`src/rtl/grover_seq_ctrl.sv`:
```
// Sequencer for the 3-qubit Grover amplitude bank: steps INIT -> (ORACLE -> DIFF) x n,
// driving the bank load enable and source mux, with a start/done handshake.
//
// state  | meaning
// IDLE   | waiting for start
// INIT   | loading uniform superposition
// ORACLE | loading oracle-marked amplitudes
// DIFF   | loading diffusion result, counts one iteration
// DONE   | one-cycle completion pulse
module grover_seq_ctrl #(
  parameter int NUM_ITER  = 2,
  parameter int STAGE_LAT = 1,
  parameter int ITER_W    = 4
) (
  input  logic              clk,
  input  logic              rst,
  input  logic              start,
  input  logic              abort,
  input  logic [ITER_W-1:0] iter_cfg,
  output logic              reg_en,
  output logic [1:0]        src_sel,
  output logic              busy,
  output logic              done,
  output logic [ITER_W-1:0] iter_cnt
);

  typedef enum logic [2:0] {
    S_IDLE,
    S_INIT,
    S_ORACLE,
    S_DIFF,
    S_DONE
  } state_t;

  localparam logic [7:0]        LAST_CNT  = 8'(STAGE_LAT - 1);
  localparam logic [ITER_W-1:0] DEF_ITER  = ITER_W'(NUM_ITER);
  localparam logic [ITER_W-1:0] ITER_ONE  = ITER_W'(1);

  state_t            state;
  logic [7:0]        wait_cnt;
  logic [ITER_W-1:0] n_iter;
  logic [ITER_W-1:0] iter_nxt;
  logic              stage;
  logic              commit;

  assign stage    = (state == S_INIT) || (state == S_ORACLE) || (state == S_DIFF);
  assign commit   = stage && (wait_cnt == LAST_CNT);
  assign iter_nxt = iter_cnt + ITER_ONE;

  // abort suppresses the bank load in the same cycle it is seen
  assign reg_en = commit && !abort;
  assign busy   = stage;
  assign done   = (state == S_DONE);

  always_comb begin
    src_sel = 2'd0;
    case (state)
      S_ORACLE: src_sel = 2'd1;
      S_DIFF:   src_sel = 2'd2;
      default:  src_sel = 2'd0;
    endcase
  end

  always_ff @(posedge clk) begin
    if (rst) begin
      state    <= S_IDLE;
      wait_cnt <= 8'd0;
      iter_cnt <= '0;
      n_iter   <= '0;
    end else begin
      case (state)
        S_IDLE: begin
          wait_cnt <= 8'd0;
          if (start) begin
            n_iter   <= (iter_cfg == '0) ? DEF_ITER : iter_cfg;
            iter_cnt <= '0;
            state    <= S_INIT;
          end
        end
        S_INIT, S_ORACLE, S_DIFF: begin
          if (abort) begin
            state    <= S_IDLE;
            wait_cnt <= 8'd0;
          end else if (commit) begin
            wait_cnt <= 8'd0;
            case (state)
              S_INIT:   state <= S_ORACLE;
              S_ORACLE: state <= S_DIFF;
              default: begin
                iter_cnt <= iter_nxt;
                state    <= (iter_nxt == n_iter) ? S_DONE : S_ORACLE;
              end
            endcase
          end else begin
            wait_cnt <= wait_cnt + 8'd1;
          end
        end
        S_DONE: begin
          wait_cnt <= 8'd0;
          state    <= S_IDLE;
        end
        default: begin
          wait_cnt <= 8'd0;
          state    <= S_IDLE;
        end
      endcase
    end
  end

endmodule

```
`config.mk`:
```
export PLATFORM = ihp-sg13g2
export DESIGN_NAME = grover_seq_ctrl
export DESIGN_NICKNAME = d
export VERILOG_FILES = /design/src/rtl/grover_seq_ctrl.sv
export SDC_FILE = /design/constraint.sdc
export NUM_CORES = 1
export LEC_CHECK = 0
export CAP_MARGIN = 10
export CORE_MARGIN = 35
export CORE_UTILIZATION = 40
export DETAILED_ROUTE_END_ITERATION = 6
export DONT_BUFFER_PORTS = 1
export REMOVE_ABC_BUFFERS = 1
export SLEW_MARGIN = 20
export SYNTH_ARGS = -nofsm -noshare
export SYNTH_HDL_FRONTEND = slang
export SYNTH_SLANG_ARGS = --single-unit
```
`constraint.sdc`:
```
create_clock -name clk -period 2.6 [get_ports clk]
set_clock_uncertainty 0.2 [all_clocks]
set_input_delay 0.13 -clock clk [delete_from_list [all_inputs] [get_ports clk]]
set_output_delay 0.13 -clock clk [all_outputs]
set_load 0.005 [all_outputs]
```
== After elaboration in Yosys (flattened, before gate mapping) ==
Index checks and enable logic that the tools add are counted.
W data, S select, Z words.

* Bitwise logic cells: 1
* Reductions and logical operators: 15
* Eq/ne operators: 10
* Muxes and demuxes: 13
* Add/sub/neg operators: 2

{| class="wikitable"
|+ Operators by type and width
! kind !! number
|-
| $mux W4 || 5
|-
| $mux W3 || 4
|-
| $pmux W3 S2 || 2
|-
| $add A8 B1 Y8 const B || 1
|-
| $logic_not A8 Y1 || 1
|-
| $ne A2 B2 Y1 const B || 4
|-
| $pmux W4 S2 || 1
|-
| $eq A3 B2 Y1 const B || 2
|-
| $reduce_and A5 Y1 || 1
|-
| $add A4 B1 Y4 const B || 1
|-
| $eq A4 B4 Y1 || 1
|-
| $logic_not A4 Y1 || 1
|-
| $pmux W2 S2 || 1
|-
| $reduce_and A2 Y1 || 2
|-
| $reduce_or A4 Y1 || 1
|-
| $eq A3 B1 Y1 const B || 1
|-
| $eq A3 B3 Y1 const B || 1
|-
| $logic_not A3 Y1 || 1
|-
| $ne A3 B3 Y1 const B || 1
|-
| $reduce_or A3 Y1 || 1
|-
| $logic_and A1 B1 Y1 || 2
|-
| $logic_or A1 B1 Y1 || 2
|-
| $reduce_bool A2 Y1 || 1
|-
| $reduce_or A2 Y1 || 1
|-
| 2 further kinds || 2
|}

* Word-level logic and storage cells: 45
* Input bits: 8
* Register bits after elaboration: 19
* Output and inout bits: 9

== Longest topological paths before layout ==
Gate-level depths: netlist (run 1).

* Word-level depth: 7
* Depth in mapped cells: 6
* Depth with buffers taken out: 5

== Worst setup path before layout (run 1) ==
Ideal clock, no wire load.

* Kind: register -> register
* Start point: register wait_cnt[0]
* End point: register iter_cnt[3]
* Path buffers: 0
* Arrival: 0.904 ns
* Setup time: 0.123 ns
* Slack: 1.373 ns
* Stages on the path, launching flop included: 6
* Required time: 2.277 ns
* Period minus slack after synthesis: 1.227 ns
* Path through: dfrbpq_1 nor4_2 nand2_2 or4_1 or4_1 a21oi_1

* Cells in the longest elaborated chain, start to end: 4

{| class="wikitable"
|+ RTL lines
! what !! RTL line !! text
|-
| from (decl) || 40 || <nowiki>logic [7:0] wait_cnt;</nowiki>
|-
| from (signal assigned) || 95 || <nowiki>wait_cnt <= wait_cnt + 8'd1;</nowiki>
|-
| $logic_not A8 Y1 || 47 || <nowiki>assign commit = stage && (wait_cnt == LAST_CNT);</nowiki>
|-
| $logic_and A1 B1 Y1 || 47 ||
|-
| $ne A2 B2 Y1 (no line) || -- ||
|-
| $reduce_and A5 Y1 (no line) || -- ||
|-
| to (signal assigned) || 90 || <nowiki>iter_cnt <= iter_nxt;</nowiki>
|-
| to (decl) || 24 || <nowiki>output logic [ITER_W-1:0] iter_cnt</nowiki>
|}

Every way passes these cells.
A chain may end at the register's enable or synchronous reset.

== Worst setup path after layout (run 1) ==
* Start point: register state[2]
* End point: register n_iter[2]

* Cells in the longest elaborated chain, start to end: 2

{| class="wikitable"
|+ RTL lines
! what !! RTL line !! text
|-
| from (decl) || 39 || <nowiki>state_t state;</nowiki>
|-
| from (signal assigned) || 91 || <nowiki>state <= (iter_nxt == n_iter) ? S_DONE : S_ORACLE;</nowiki>
|-
| $logic_not A3 Y1 || 71 || <nowiki>case (state)</nowiki>
|-
| $reduce_and A2 Y1 (no line) || -- ||
|-
| to (signal assigned) || 75 || <nowiki>n_iter <= (iter_cfg == '0) ? DEF_ITER : iter_cfg;</nowiki>
|-
| to (decl) || 41 || <nowiki>logic [ITER_W-1:0] n_iter;</nowiki>
|}

Every way passes these cells.

==> impl_metrics.env, run 1 <==
export IMPL_area_growth_pct=16.5
export IMPL_syn_instance_count=125
export IMPL_hpwlAfterDp_microns=2910
export IMPL_cellPowerDensity_nw_per_um2=256
export IMPL_antenna_found_initial=0
export IMPL_die_area_sq_um=19600
export IMPL_grt_overflow_total=0
export IMPL_reg2regPathDepth=6
export IMPL_place_inst=143
export IMPL_cts_setup_buffers=0
export IMPL_drive_above_1_share_pct=6.41
export IMPL_ys_types=28
export IMPL_max_clock_freq_ghz=0.629
export IMPL_arrival_ns=1.46
export IMPL_taps=0
export IMPL_num_vias=920
export IMPL_timing_final_crit_share_pct=61.2
export IMPL_cts_buffer_depth=2
export IMPL_design_area_sq_um=2280
export IMPL_ant_nets=0
export IMPL_slew_viol_final=0
export IMPL_path_cells="buf_1 -> or2_1 -> nor2_1 -> nand2_1 -> a21oi_1 -> dlygate4sd3_1"
export IMPL_diodes=0
export IMPL_worst_r2r_endpoint="n_iter[2]$_SDFFE_PP0P_"
export IMPL_combPwrFrac_pct=6.7
export IMPL_grt_start_max_net_pins=9
export IMPL_start_kind="flip-flop"
export IMPL_wl_metal4_microns=137
export IMPL_ir_drop_mv=1.33
export IMPL_syn_cell_area_sq_um=1960
export IMPL_fp_row_count=17
export IMPL_cp_buffers_inverters=2
export IMPL_holdWs_ns=0.0156
export IMPL_wl_per_cell_microns=24.0
export IMPL_rrSetupSlack_ns=1.01
export IMPL_cp_slowest_cell="dlygate4sd3_1"
export IMPL_hold_path_cell_count=3
export IMPL_hold_viol_final=0
export IMPL_finalWirelength_microns=3740
export IMPL_maxCapViolations=0
export IMPL_post_synth_top_area_fraction_pct=47.5
export IMPL_crit_path_max_incr_delay_ns=0.38
export IMPL_outcome="complete, no violations"
export IMPL_clock_sinks=19
export IMPL_yosysSeqAreaShare_pct=47.5
export IMPL_cts_root_buf="buf_4"
export IMPL_clock_latency_ns=0.19
export IMPL_clkTransAtPathRegs_ns=0.04
export IMPL_place_area_sq_um=2090
export IMPL_hp_start="abort"
export IMPL_coreArea_sq_um=4470
export IMPL_ys_warn_count=1
export IMPL_wl_metal3_microns=1450
export IMPL_yosysTopAreaCell="dfrbpq_1"
export IMPL_r2r_start="state[2]$_SDFFE_PP0P_"
export IMPL_power_internal_uw=491
export IMPL_portBuffers=0
export IMPL_finalSetupTns_ns=0
export IMPL_setup_ws_ns=1.01
export IMPL_ys_ff_latch=19
export IMPL_layout_nets=165
export IMPL_h_tree_depth=2
export IMPL_dr_first_iter_drc_count=73
export IMPL_gp_congestion=0.490
export IMPL_cp_max_fo=8
export IMPL_drv_fanout=0
export IMPL_cts_hold_buf=7
export IMPL_min_to="iter_cnt[0]$_SDFFE_PP0P_"
export IMPL_slew_headroom_pct=87.8
export IMPL_finalSetupViolCount=0
export IMPL_grt_pass1_vias=906
export IMPL_drc=0
export IMPL_grt_usage_pct=2.70
export IMPL_syn_avg_cell_area_sq_um=15.7
export IMPL_start_util_pct=43.8
export IMPL_cts_resized=0
export IMPL_hp_class="in -> reg"
export IMPL_p_total_uw=583
export IMPL_cts_tree="built"
export IMPL_required_ns=2.47
export IMPL_dp_slack_ns=1.20
export IMPL_grt_pass1_wl_microns=5790
export IMPL_cp_end_kind="flip-flop"
export IMPL_path_class="reg -> reg"
export IMPL_p_clk_share_pct=23.6
export IMPL_die_h_microns=140
export IMPL_worst_slew_pin_slew_ns=0.306
export IMPL_ys_top_cells_by_area="dfrbpq_1 48%, nor2_1 7.4%, xnor2_1 5.9%"
export IMPL_dieWidth_microns=140
export IMPL_power_frac_seq_pct=69.7
export IMPL_vias_per_cell=5.90
export IMPL_final_core_util_pct=51.0
export IMPL_power_switching_uw=91.8
export IMPL_period_minus_slack_ns=1.59
export IMPL_drt_pass1_iterations=4
export IMPL_top_level_ports=17
export IMPL_fin_cells=156
export IMPL_wl_metal2_microns=2120
export IMPL_cp_depth=6
export IMPL_grt_setup_unrepaired="false"
export IMPL_p_leak_nw=143
export IMPL_critPathTopFamily="buffers and inverters"
export IMPL_switching_share_pct=15.7
export IMPL_cts_inserted_buffers=5
final cells by class:
cell class / instances / area [sq um]
inverters: 6 / 32.7
tie cells: 19 / 138
repair buffers: 8 / 122
fillers: 272 / 2190
multi-input cells: 98 / 982
clock buffers: 5 / 72.6
flip-flops and latches: 19 / 931
clock inverters: 1 / 5.44
layout by cell type (no fill, tap or decap), types with 2 or more instances in the layout:
master         count
buf_4              5
nor4_2             2
a22oi_1            2
and2_1             6
tiehi             19
o21ai_1            3
dfrbpq_1          19
nor2_1            20
or4_1              3
nand2_1           13
nand4_1            2
nand2b_1           3
xnor2_1            8
nor3_1             8
dlygate4sd3_1      7
or2_1              2
nand3_1            6
a21oi_1            7
xor2_1             3
mux2_1             2
inv_1              7
power by group through the flow:
stage	Sequential [mW]	Combinational [mW]	Clock [mW]
2_1_floorplan	0.410	0.0241	0
6_report	0.407	0.0390	0.138
3_3_place_gp	0.411	0.0300	0
3_5_place_dp	0.411	0.0302	0
4_1_cts	0.406	0.0383	0.146
5_1_grt	0.407	0.0434	0.155
worst min-delay path, stage by stage:
cell and delay, ns:
or2_2 0.08, or3_1 0.09, nand3_1 0.06
cell usage after synthesis, drive strengths merged:
library cell	number
tiehi	1
nand4	2
nor3	8
nor2b	1
dfrbpq	19
nand3b	1
inv	6
nand2	14
nand3	6
mux2	2
xnor2	8
and2	6
a221oi	1
a21oi	7
nand2b	3
o21ai	3
a22oi	2
xor2	3
nor4	3
nor2	20
buf	1
or3	1
or4	4
or2	3
cells by family (layout without fill, tap and decap cells):
kind of cell / count (synthesis) / after routing / synth area share (%)
AND/OR/NAND/NOR: 72 / 72 / 33.6
flip-flops: 19 / 19 / 47.5
AO/OA/AOI/OAI: 13 / 13 / 6.48
XOR/XNOR: 11 / 11 / 8.15
buffers and inverters: 7 / 20 / 2.04
multiplexers: 2 / 2 / 1.85
other: 1 / 19 / 0.370
flip-flops by register name, summed over array words and instances, names as in the netlist:
name and cells:
wait_cnt 8, iter_cnt 4, n_iter 4, state 3
worst max-delay path by stage:
| stage | startpoint | to |
|---|---|---|
| floorplan | wait_cnt[0]$_SDFF_PP0_ | iter_cnt[3]$_SDFFE_PP0P_ |
| global placement | state[2]$_SDFFE_PP0P_ | iter_cnt[0]$_SDFFE_PP0P_ |
| finish | state[2]$_SDFFE_PP0P_ | n_iter[2]$_SDFFE_PP0P_ |
| detailed placement | state[2]$_SDFFE_PP0P_ | iter_cnt[1]$_SDFFE_PP0P_ |
| global route | state[2]$_SDFFE_PP0P_ | n_iter[2]$_SDFFE_PP0P_ |
| CTS | state[2]$_SDFFE_PP0P_ | n_iter[2]$_SDFFE_PP0P_ |
layer usage:
layer | share of wire [%] | track usage (%)
Metal4 | 3.7 | 0.0903
Metal2 | 57 | 7.32
Metal5 | 0.88 | 0
Metal3 | 39 | 3.78
(Power assumes the default switching activity.)
==> run 2: changes to the inputs <==
- ABC_AREA: default -> 1
- clock period: 2.6 -> 1.65 ns (I/O delays scaled with it)
==> run 2 against run 1 <==
Area after synthesis up 0.37%. Critical path type unchanged. Largest cell class is now registers. Synthesized cell count increased by 15%. Flip-flop and latch count is the same. Largest power group unchanged. Critical endpoint is now n_iter[1]$_SDFFE_PP0P_.
==> impl_metrics.env, run 2 <==
export IMPL_outcome="complete, no violations"
export IMPL_layout_nets=184
export IMPL_slew_headroom_pct=86.3
export IMPL_synth_flop_cell="dfrbpq_1"
export IMPL_hpwlAfterDp_microns=2850
export IMPL_diodes=0
export IMPL_fp_row_count=17
export IMPL_ir_drop_mv=6.18
export IMPL_grt_pass1_vias=964
export IMPL_drc=0
export IMPL_top_register="wait_cnt"
export IMPL_maxCapViolations=0
export IMPL_grt_overflow_total=0
export IMPL_top_level_ports=17
export IMPL_vias_per_cell=5.20
export IMPL_cts_resized=0
export IMPL_cts_inserted_buffers=5
export IMPL_yosysTopAreaCell="dfrbpq_1"
export IMPL_cts_setup_buffers=0
export IMPL_arrival_ns=1.37
export IMPL_grt_usage_pct=2.62
export IMPL_top_regs="wait_cnt: 8 flops, iter_cnt: 4 flops, n_iter: 4 flops"
export IMPL_p_total_mw=1.38
export IMPL_die_h_microns=140
export IMPL_syn_cell_area_sq_um=1970
export IMPL_antenna_found_initial=0
export IMPL_timing_final_crit_share_pct=90.5
export IMPL_grt_setup_unrepaired="false"
export IMPL_final_cell_mix="31 x nand2_1, 23 x nor2_1, 19 x dfrbpq_1, 19 x tiehi, 17 x inv_1"
export IMPL_holdWs_ns=0.0367
export IMPL_final_common_cell="nand2_1"
export IMPL_h_tree_depth=2
export IMPL_hold_viol_final=0
export IMPL_required_ns=1.52
export IMPL_drt_pass1_iterations=4
export IMPL_grt_pass1_wl_microns=5620
export IMPL_hp_start="start"
export IMPL_ys_types=23
export IMPL_cp_startpoint="state[0]$_SDFFE_PP0P_"
export IMPL_clock_latency_ns=0.19
export IMPL_r2r_start="state[0]$_SDFFE_PP0P_"
export IMPL_finalSetupViolCount=0
export IMPL_cts_root_buf="buf_4"
export IMPL_clkTransAtPathRegs_ns=0.04
export IMPL_rrSetupSlack_ns=0.16
export IMPL_finalWirelength_microns=3630
export IMPL_fin_cells=175
export IMPL_design_area_sq_um=2280
export IMPL_largest_reg_flops=8
export IMPL_post_synth_top_area_fraction_pct=47.3
export IMPL_ys_top_cells_by_area="dfrbpq_1 47%, nand2_1 11%, nor2_1 8.5%"
export IMPL_path_class="reg -> reg"
export IMPL_place_area_sq_um=2080
export IMPL_worst_slew_pin_slew_ns=0.343
export IMPL_cts_tree="built"
export IMPL_num_vias=910
export IMPL_coreArea_sq_um=4500
export IMPL_drive_above_1_share_pct=8.00
export IMPL_dr_first_iter_drc_count=37
export IMPL_ys_warn_count=1
export IMPL_ant_nets=0
export IMPL_hp_class="in -> reg"
export IMPL_dieWidth_microns=140
export IMPL_finalSetupTns_ns=0
export IMPL_cp_end_kind="flip-flop"
export IMPL_cts_hold_buf=8
export IMPL_gp_congestion=0.494
export IMPL_die_area_sq_um=19600
export IMPL_area_growth_pct=16.1
export IMPL_max_clock_freq_ghz=0.670
export IMPL_start_kind="flip-flop"
export IMPL_grt_start_max_net_pins=9
export IMPL_start_util_pct=43.7
export IMPL_drv_fanout=0
export IMPL_cp_max_fo=8
export IMPL_yosys_top_cells_count="31 x nand2_1, 23 x nor2_1, 19 x dfrbpq_1"
export IMPL_taps=0
export IMPL_syn_instance_count=144
export IMPL_cts_buffer_depth=2
export IMPL_period_minus_slack_ns=1.49
export IMPL_clock_sinks=19
export IMPL_yosysMostFrequentCell="nand2_1"
export IMPL_syn_avg_cell_area_sq_um=13.7
export IMPL_yosysSeqAreaShare_pct=47.3
export IMPL_slew_viol_final=0
export IMPL_ys_ff_latch=19
export IMPL_fillers=265
export IMPL_cellPowerDensity_nw_per_um2=606
export IMPL_place_inst=161
export IMPL_wl_per_cell_microns=20.8
export IMPL_p_leak_nw=147
export IMPL_portBuffers=0
run 2: changes by cell type after synthesis, moves of 4 or more:
| cell | before | now |
|---|---|---|
| nand2_1 | 13 | 31 |
| inv_1 | 6 | 16 |
| xnor2_1 | 8 | 1 |
| nand3_1 | 6 | 11 |
| and2_1 | 6 | 2 |
| nor3_1 | 8 | 12 |
run 2: cell families (layout without fill, tap and decap cells):
kind of cell              count (synthesis)  count (layout)  share of synthesized area, %
DFF                                      19              19                          47.3
AOI/OAI and AO/OA                        11              11                          5.16
xor gates and xnor gates                  1               1                         0.738
other                                     1              19                         0.369
and+or+nand+nor                          92              92                          39.2
buffers and inverters                    20              33                          7.20
run 2: final cells by class:
class	count	area, sq um	area share, %
Clock buffer	5	72.6	3.18
Clock inverter	1	5.44	0.238
Inverter	18	112	4.92
Multi-Input combinational cell	104	887	38.8
Sequential cell	19	931	40.7
Tie cell	19	138	6.04
Timing Repair Buffer	9	138	6.04
run 2: final timing paths:
path	cells past startpoint	endpoint
worst min-delay path	3	n_iter[2]$_SDFFE_PP0P_
worst max-delay path	6	n_iter[1]$_SDFFE_PP0P_
worst max register to register	6	n_iter[1]$_SDFFE_PP0P_
worst min register to register	1	wait_cnt[0]$_SDFF_PP0_
run 2: report_power, final:
group | switching, mW | internal (mW)
Clock | 0.104 | 0.113
Sequential | 0.0621 | 0.737
Combinational | 0.229 | 0.139
run 2: stage by stage:
stage / util (%) / setup WS [ns]
global placement: 46.1 / 0.276
CTS: 50.7 / 0.181
finish: 50.7 / 0.157
detailed placement: 46.1 / 0.196
global route: 50.7 / 0.0284
floorplan: - / 0.441
run 2: routing by layer:
layer   up-vias  global-route usage [%]  wire length [microns]
Metal3       10                    4.77                   1710
Metal1      518                       -                      -
Metal2      382                    5.78                   1890
Metal4        0                       0                     33
Metal5        -                       0                      0
run 2: worst max-delay path, cell delays in order, from the launching register on:
cell and delay, ns:
dfrbpq_1 0.22, nor2_2 0.12, nand3_1 0.13, buf_1 0.17, nor3_1 0.11, dlygate4sd3_1 0.40
nor3_1 0.03
==> run 3: changes to the inputs <==
- BUFFER_PORTS_ARGS: default -> -buffer_cell sg13g2_buf_2
- DONT_BUFFER_PORTS: 1 -> default
- MAX_ROUTING_LAYER: default -> Metal4
==> run 3 against run 2 <==
Critical path depth increased by 2. Critical endpoint is now state[2]$_SDFFE_PP0P_. Critical path type unchanged. Highest routed layer unchanged. Final area grew 7.6%. Hold slack lost 0.024 ns. Worst setup slack got worse by 0.072 ns. Register-to-register slack got worse by 0.07 ns. Fmax shrank 4.6%. Count of clock-buffer cells in the layout unchanged. Sequential share of layout area shrank 2.7 points. Largest cell class unchanged. First-iteration DRC count down 19%.
==> impl_metrics.env, run 3 (synthesis gave the netlist of run 2 again) <==
export IMPL_grt_usage_pct=3.53
export IMPL_cts_root_buf="buf_4"
export IMPL_arrival_ns=1.44
export IMPL_grt_setup_unrepaired="false"
export IMPL_grt_overflow_total=0
export IMPL_period_minus_slack_ns=1.56
export IMPL_p_clk_share_pct=15.4
export IMPL_diodes=0
export IMPL_ir_drop_mv=6.22
export IMPL_place_inst=177
export IMPL_timing_final_crit_share_pct=94.8
export IMPL_place_area_sq_um=2220
export IMPL_coreArea_sq_um=4500
export IMPL_hold_viol_final=0
export IMPL_slew_headroom_pct=86.5
export IMPL_layout_nets=203
export IMPL_cts_tree="built"
export IMPL_cp_max_fo=8
export IMPL_dr_first_iter_drc_count=30
export IMPL_wl_per_cell_microns=19.0
export IMPL_top_register="wait_cnt"
export IMPL_outcome="complete, no violations"
export IMPL_drt_pass1_iterations=4
export IMPL_switching_share_pct=28.8
export IMPL_maxCapViolations=0
export IMPL_largest_reg_flops=8
export IMPL_drv_fanout=0
export IMPL_top_level_ports=17
export IMPL_start_kind="flip-flop"
export IMPL_combPwrFrac_pct=29.3
export IMPL_dieWidth_microns=140
export IMPL_p_total_mw=1.45
export IMPL_setup_ws_ns=0.0851
export IMPL_area_growth_pct=25.0
export IMPL_p_leak_nw=140
export IMPL_cp_buffers_inverters=1
export IMPL_clkTransAtPathRegs_ns=0.04
export IMPL_fp_row_count=17
export IMPL_power_internal_mw=1.03
export IMPL_path_class="reg -> reg"
export IMPL_cp_end_kind="flip-flop"
export IMPL_antenna_found_initial=0
export IMPL_ant_nets=0
export IMPL_top_regs="wait_cnt: 8 flops, iter_cnt: 4 flops, n_iter: 4 flops"
export IMPL_finalSetupTns_ns=0
export IMPL_crit_path_max_incr_delay_ns=0.40
export IMPL_finalSetupViolCount=0
export IMPL_num_vias=1001
export IMPL_max_clock_freq_ghz=0.639
export IMPL_final_core_util_pct=54.6
export IMPL_holdWs_ns=0.0130
export IMPL_dp_slack_ns=0.235
export IMPL_taps=0
export IMPL_h_tree_depth=2
export IMPL_final_cell_mix="30 x nand2_1, 23 x nor2_1, 19 x tiehi, 17 x inv_1, 17 x dfrbpq_1"
export IMPL_required_ns=1.52
export IMPL_gp_congestion=0.587
export IMPL_slew_viol_final=0
export IMPL_grt_pass1_wl_microns=5590
export IMPL_drc=0
export IMPL_finalWirelength_microns=3690
export IMPL_power_switching_uw=416
export IMPL_grt_pass1_vias=959
export IMPL_worst_slew_pin_slew_ns=0.338
export IMPL_hp_class="in -> reg"
export IMPL_vias_per_cell=5.16
export IMPL_critPathTopFamily="simple AND/OR/NAND/NOR gates"
export IMPL_cellPowerDensity_nw_per_um2=588
export IMPL_fin_cells=194
export IMPL_start_util_pct=43.7
export IMPL_die_area_sq_um=19600
export IMPL_drive_above_1_share_pct=17.0
export IMPL_crit_top_cell="nand2_1"
export IMPL_portBuffers=16
export IMPL_cts_buffer_depth=2
export IMPL_clock_latency_ns=0.19
export IMPL_design_area_sq_um=2460
export IMPL_die_h_microns=140
export IMPL_cts_inserted_buffers=5
export IMPL_hpwlAfterDp_microns=2930
export IMPL_clock_sinks=19
export IMPL_power_frac_seq_pct=55.2
export IMPL_path_cells="nor2_2 -> nor2b_2 -> a21oi_1 -> nand2_1 -> nor2_1 -> nand2_1 -> nor4_1 -> dlygate4sd3_1"
export IMPL_cp_slowest_cell="dlygate4sd3_1"
export IMPL_grt_start_max_net_pins=9
export IMPL_final_common_cell="nand2_1"
==> run 3: cell count changes in the layout (fill, tap and decap cells not counted), sizes merged <==
| cell | previous run | this run |
|---|---|---|
| buf | 6 | 25 |
==> run 3: metal layers <==
layer,wire (microns),vias to the layer above,GRT usage [%],part of all wire (%)
Metal1,-,560,-,-
Metal2,1880,432,5.74,51
Metal3,1800,9,4.59,49
Metal4,23,0,0,0.62
Metal5,0,-,-,0
==> run 3: worst reg2reg max path, stage delays in order, from the launching register on <==
cell and delay [ns]:
dfrbpq_1 0.23, nor2_2 0.12, nor2b_2 0.11, a21oi_1 0.09, nand2_1 0.06, nor2_1 0.05
nand2_1 0.08, nor4_1 0.11, dlygate4sd3_1 0.40
==> run 3: cell type report <==
cell class	instances	area (sq um)
fill	255	2040
multi-input combinational	104	891
timing repair buffer	28	305
tie	19	138
inverter	18	112
clock buffer	5	72.6
clock inverter	1	5.44
sequential	19	934
==> run 3: power by group through the flow <==
stage | registers (mW) | clock network [mW] | logic, mW
final | 0.799 | 0.223 | 0.424
after detailed placement | 0.801 | 0 | 0.412
after global placement | 0.797 | 0 | 0.400
after floorplan | 0.787 | 0 | 0.281
after global routing | 0.807 | 0.244 | 0.479
after CTS | 0.793 | 0.227 | 0.429
==> run 3: timing repair <==
action	in CTS	in global routing
hold buffers	8	0
setup endpoints to repair	0	1
setup buffers	0	3
resized for setup	0	3
hold endpoints to repair	11	0
==> run 3: worst paths after layout <==
path / from / to / slack (ns) / depth (start not counted)
worst max-delay path: state[0]$_SDFFE_PP0P_ / state[2]$_SDFFE_PP0P_ / 0.09 / 8
worst min-delay path: start / state[1]$_SDFFE_PP0P_ / 0.01 / 5
worst max register to register: state[0]$_SDFFE_PP0P_ / state[2]$_SDFFE_PP0P_ / 0.09 / 8
worst min register to register: wait_cnt[0]$_SDFF_PP0_ / wait_cnt[0]$_SDFF_PP0_ / 0.07 / 1
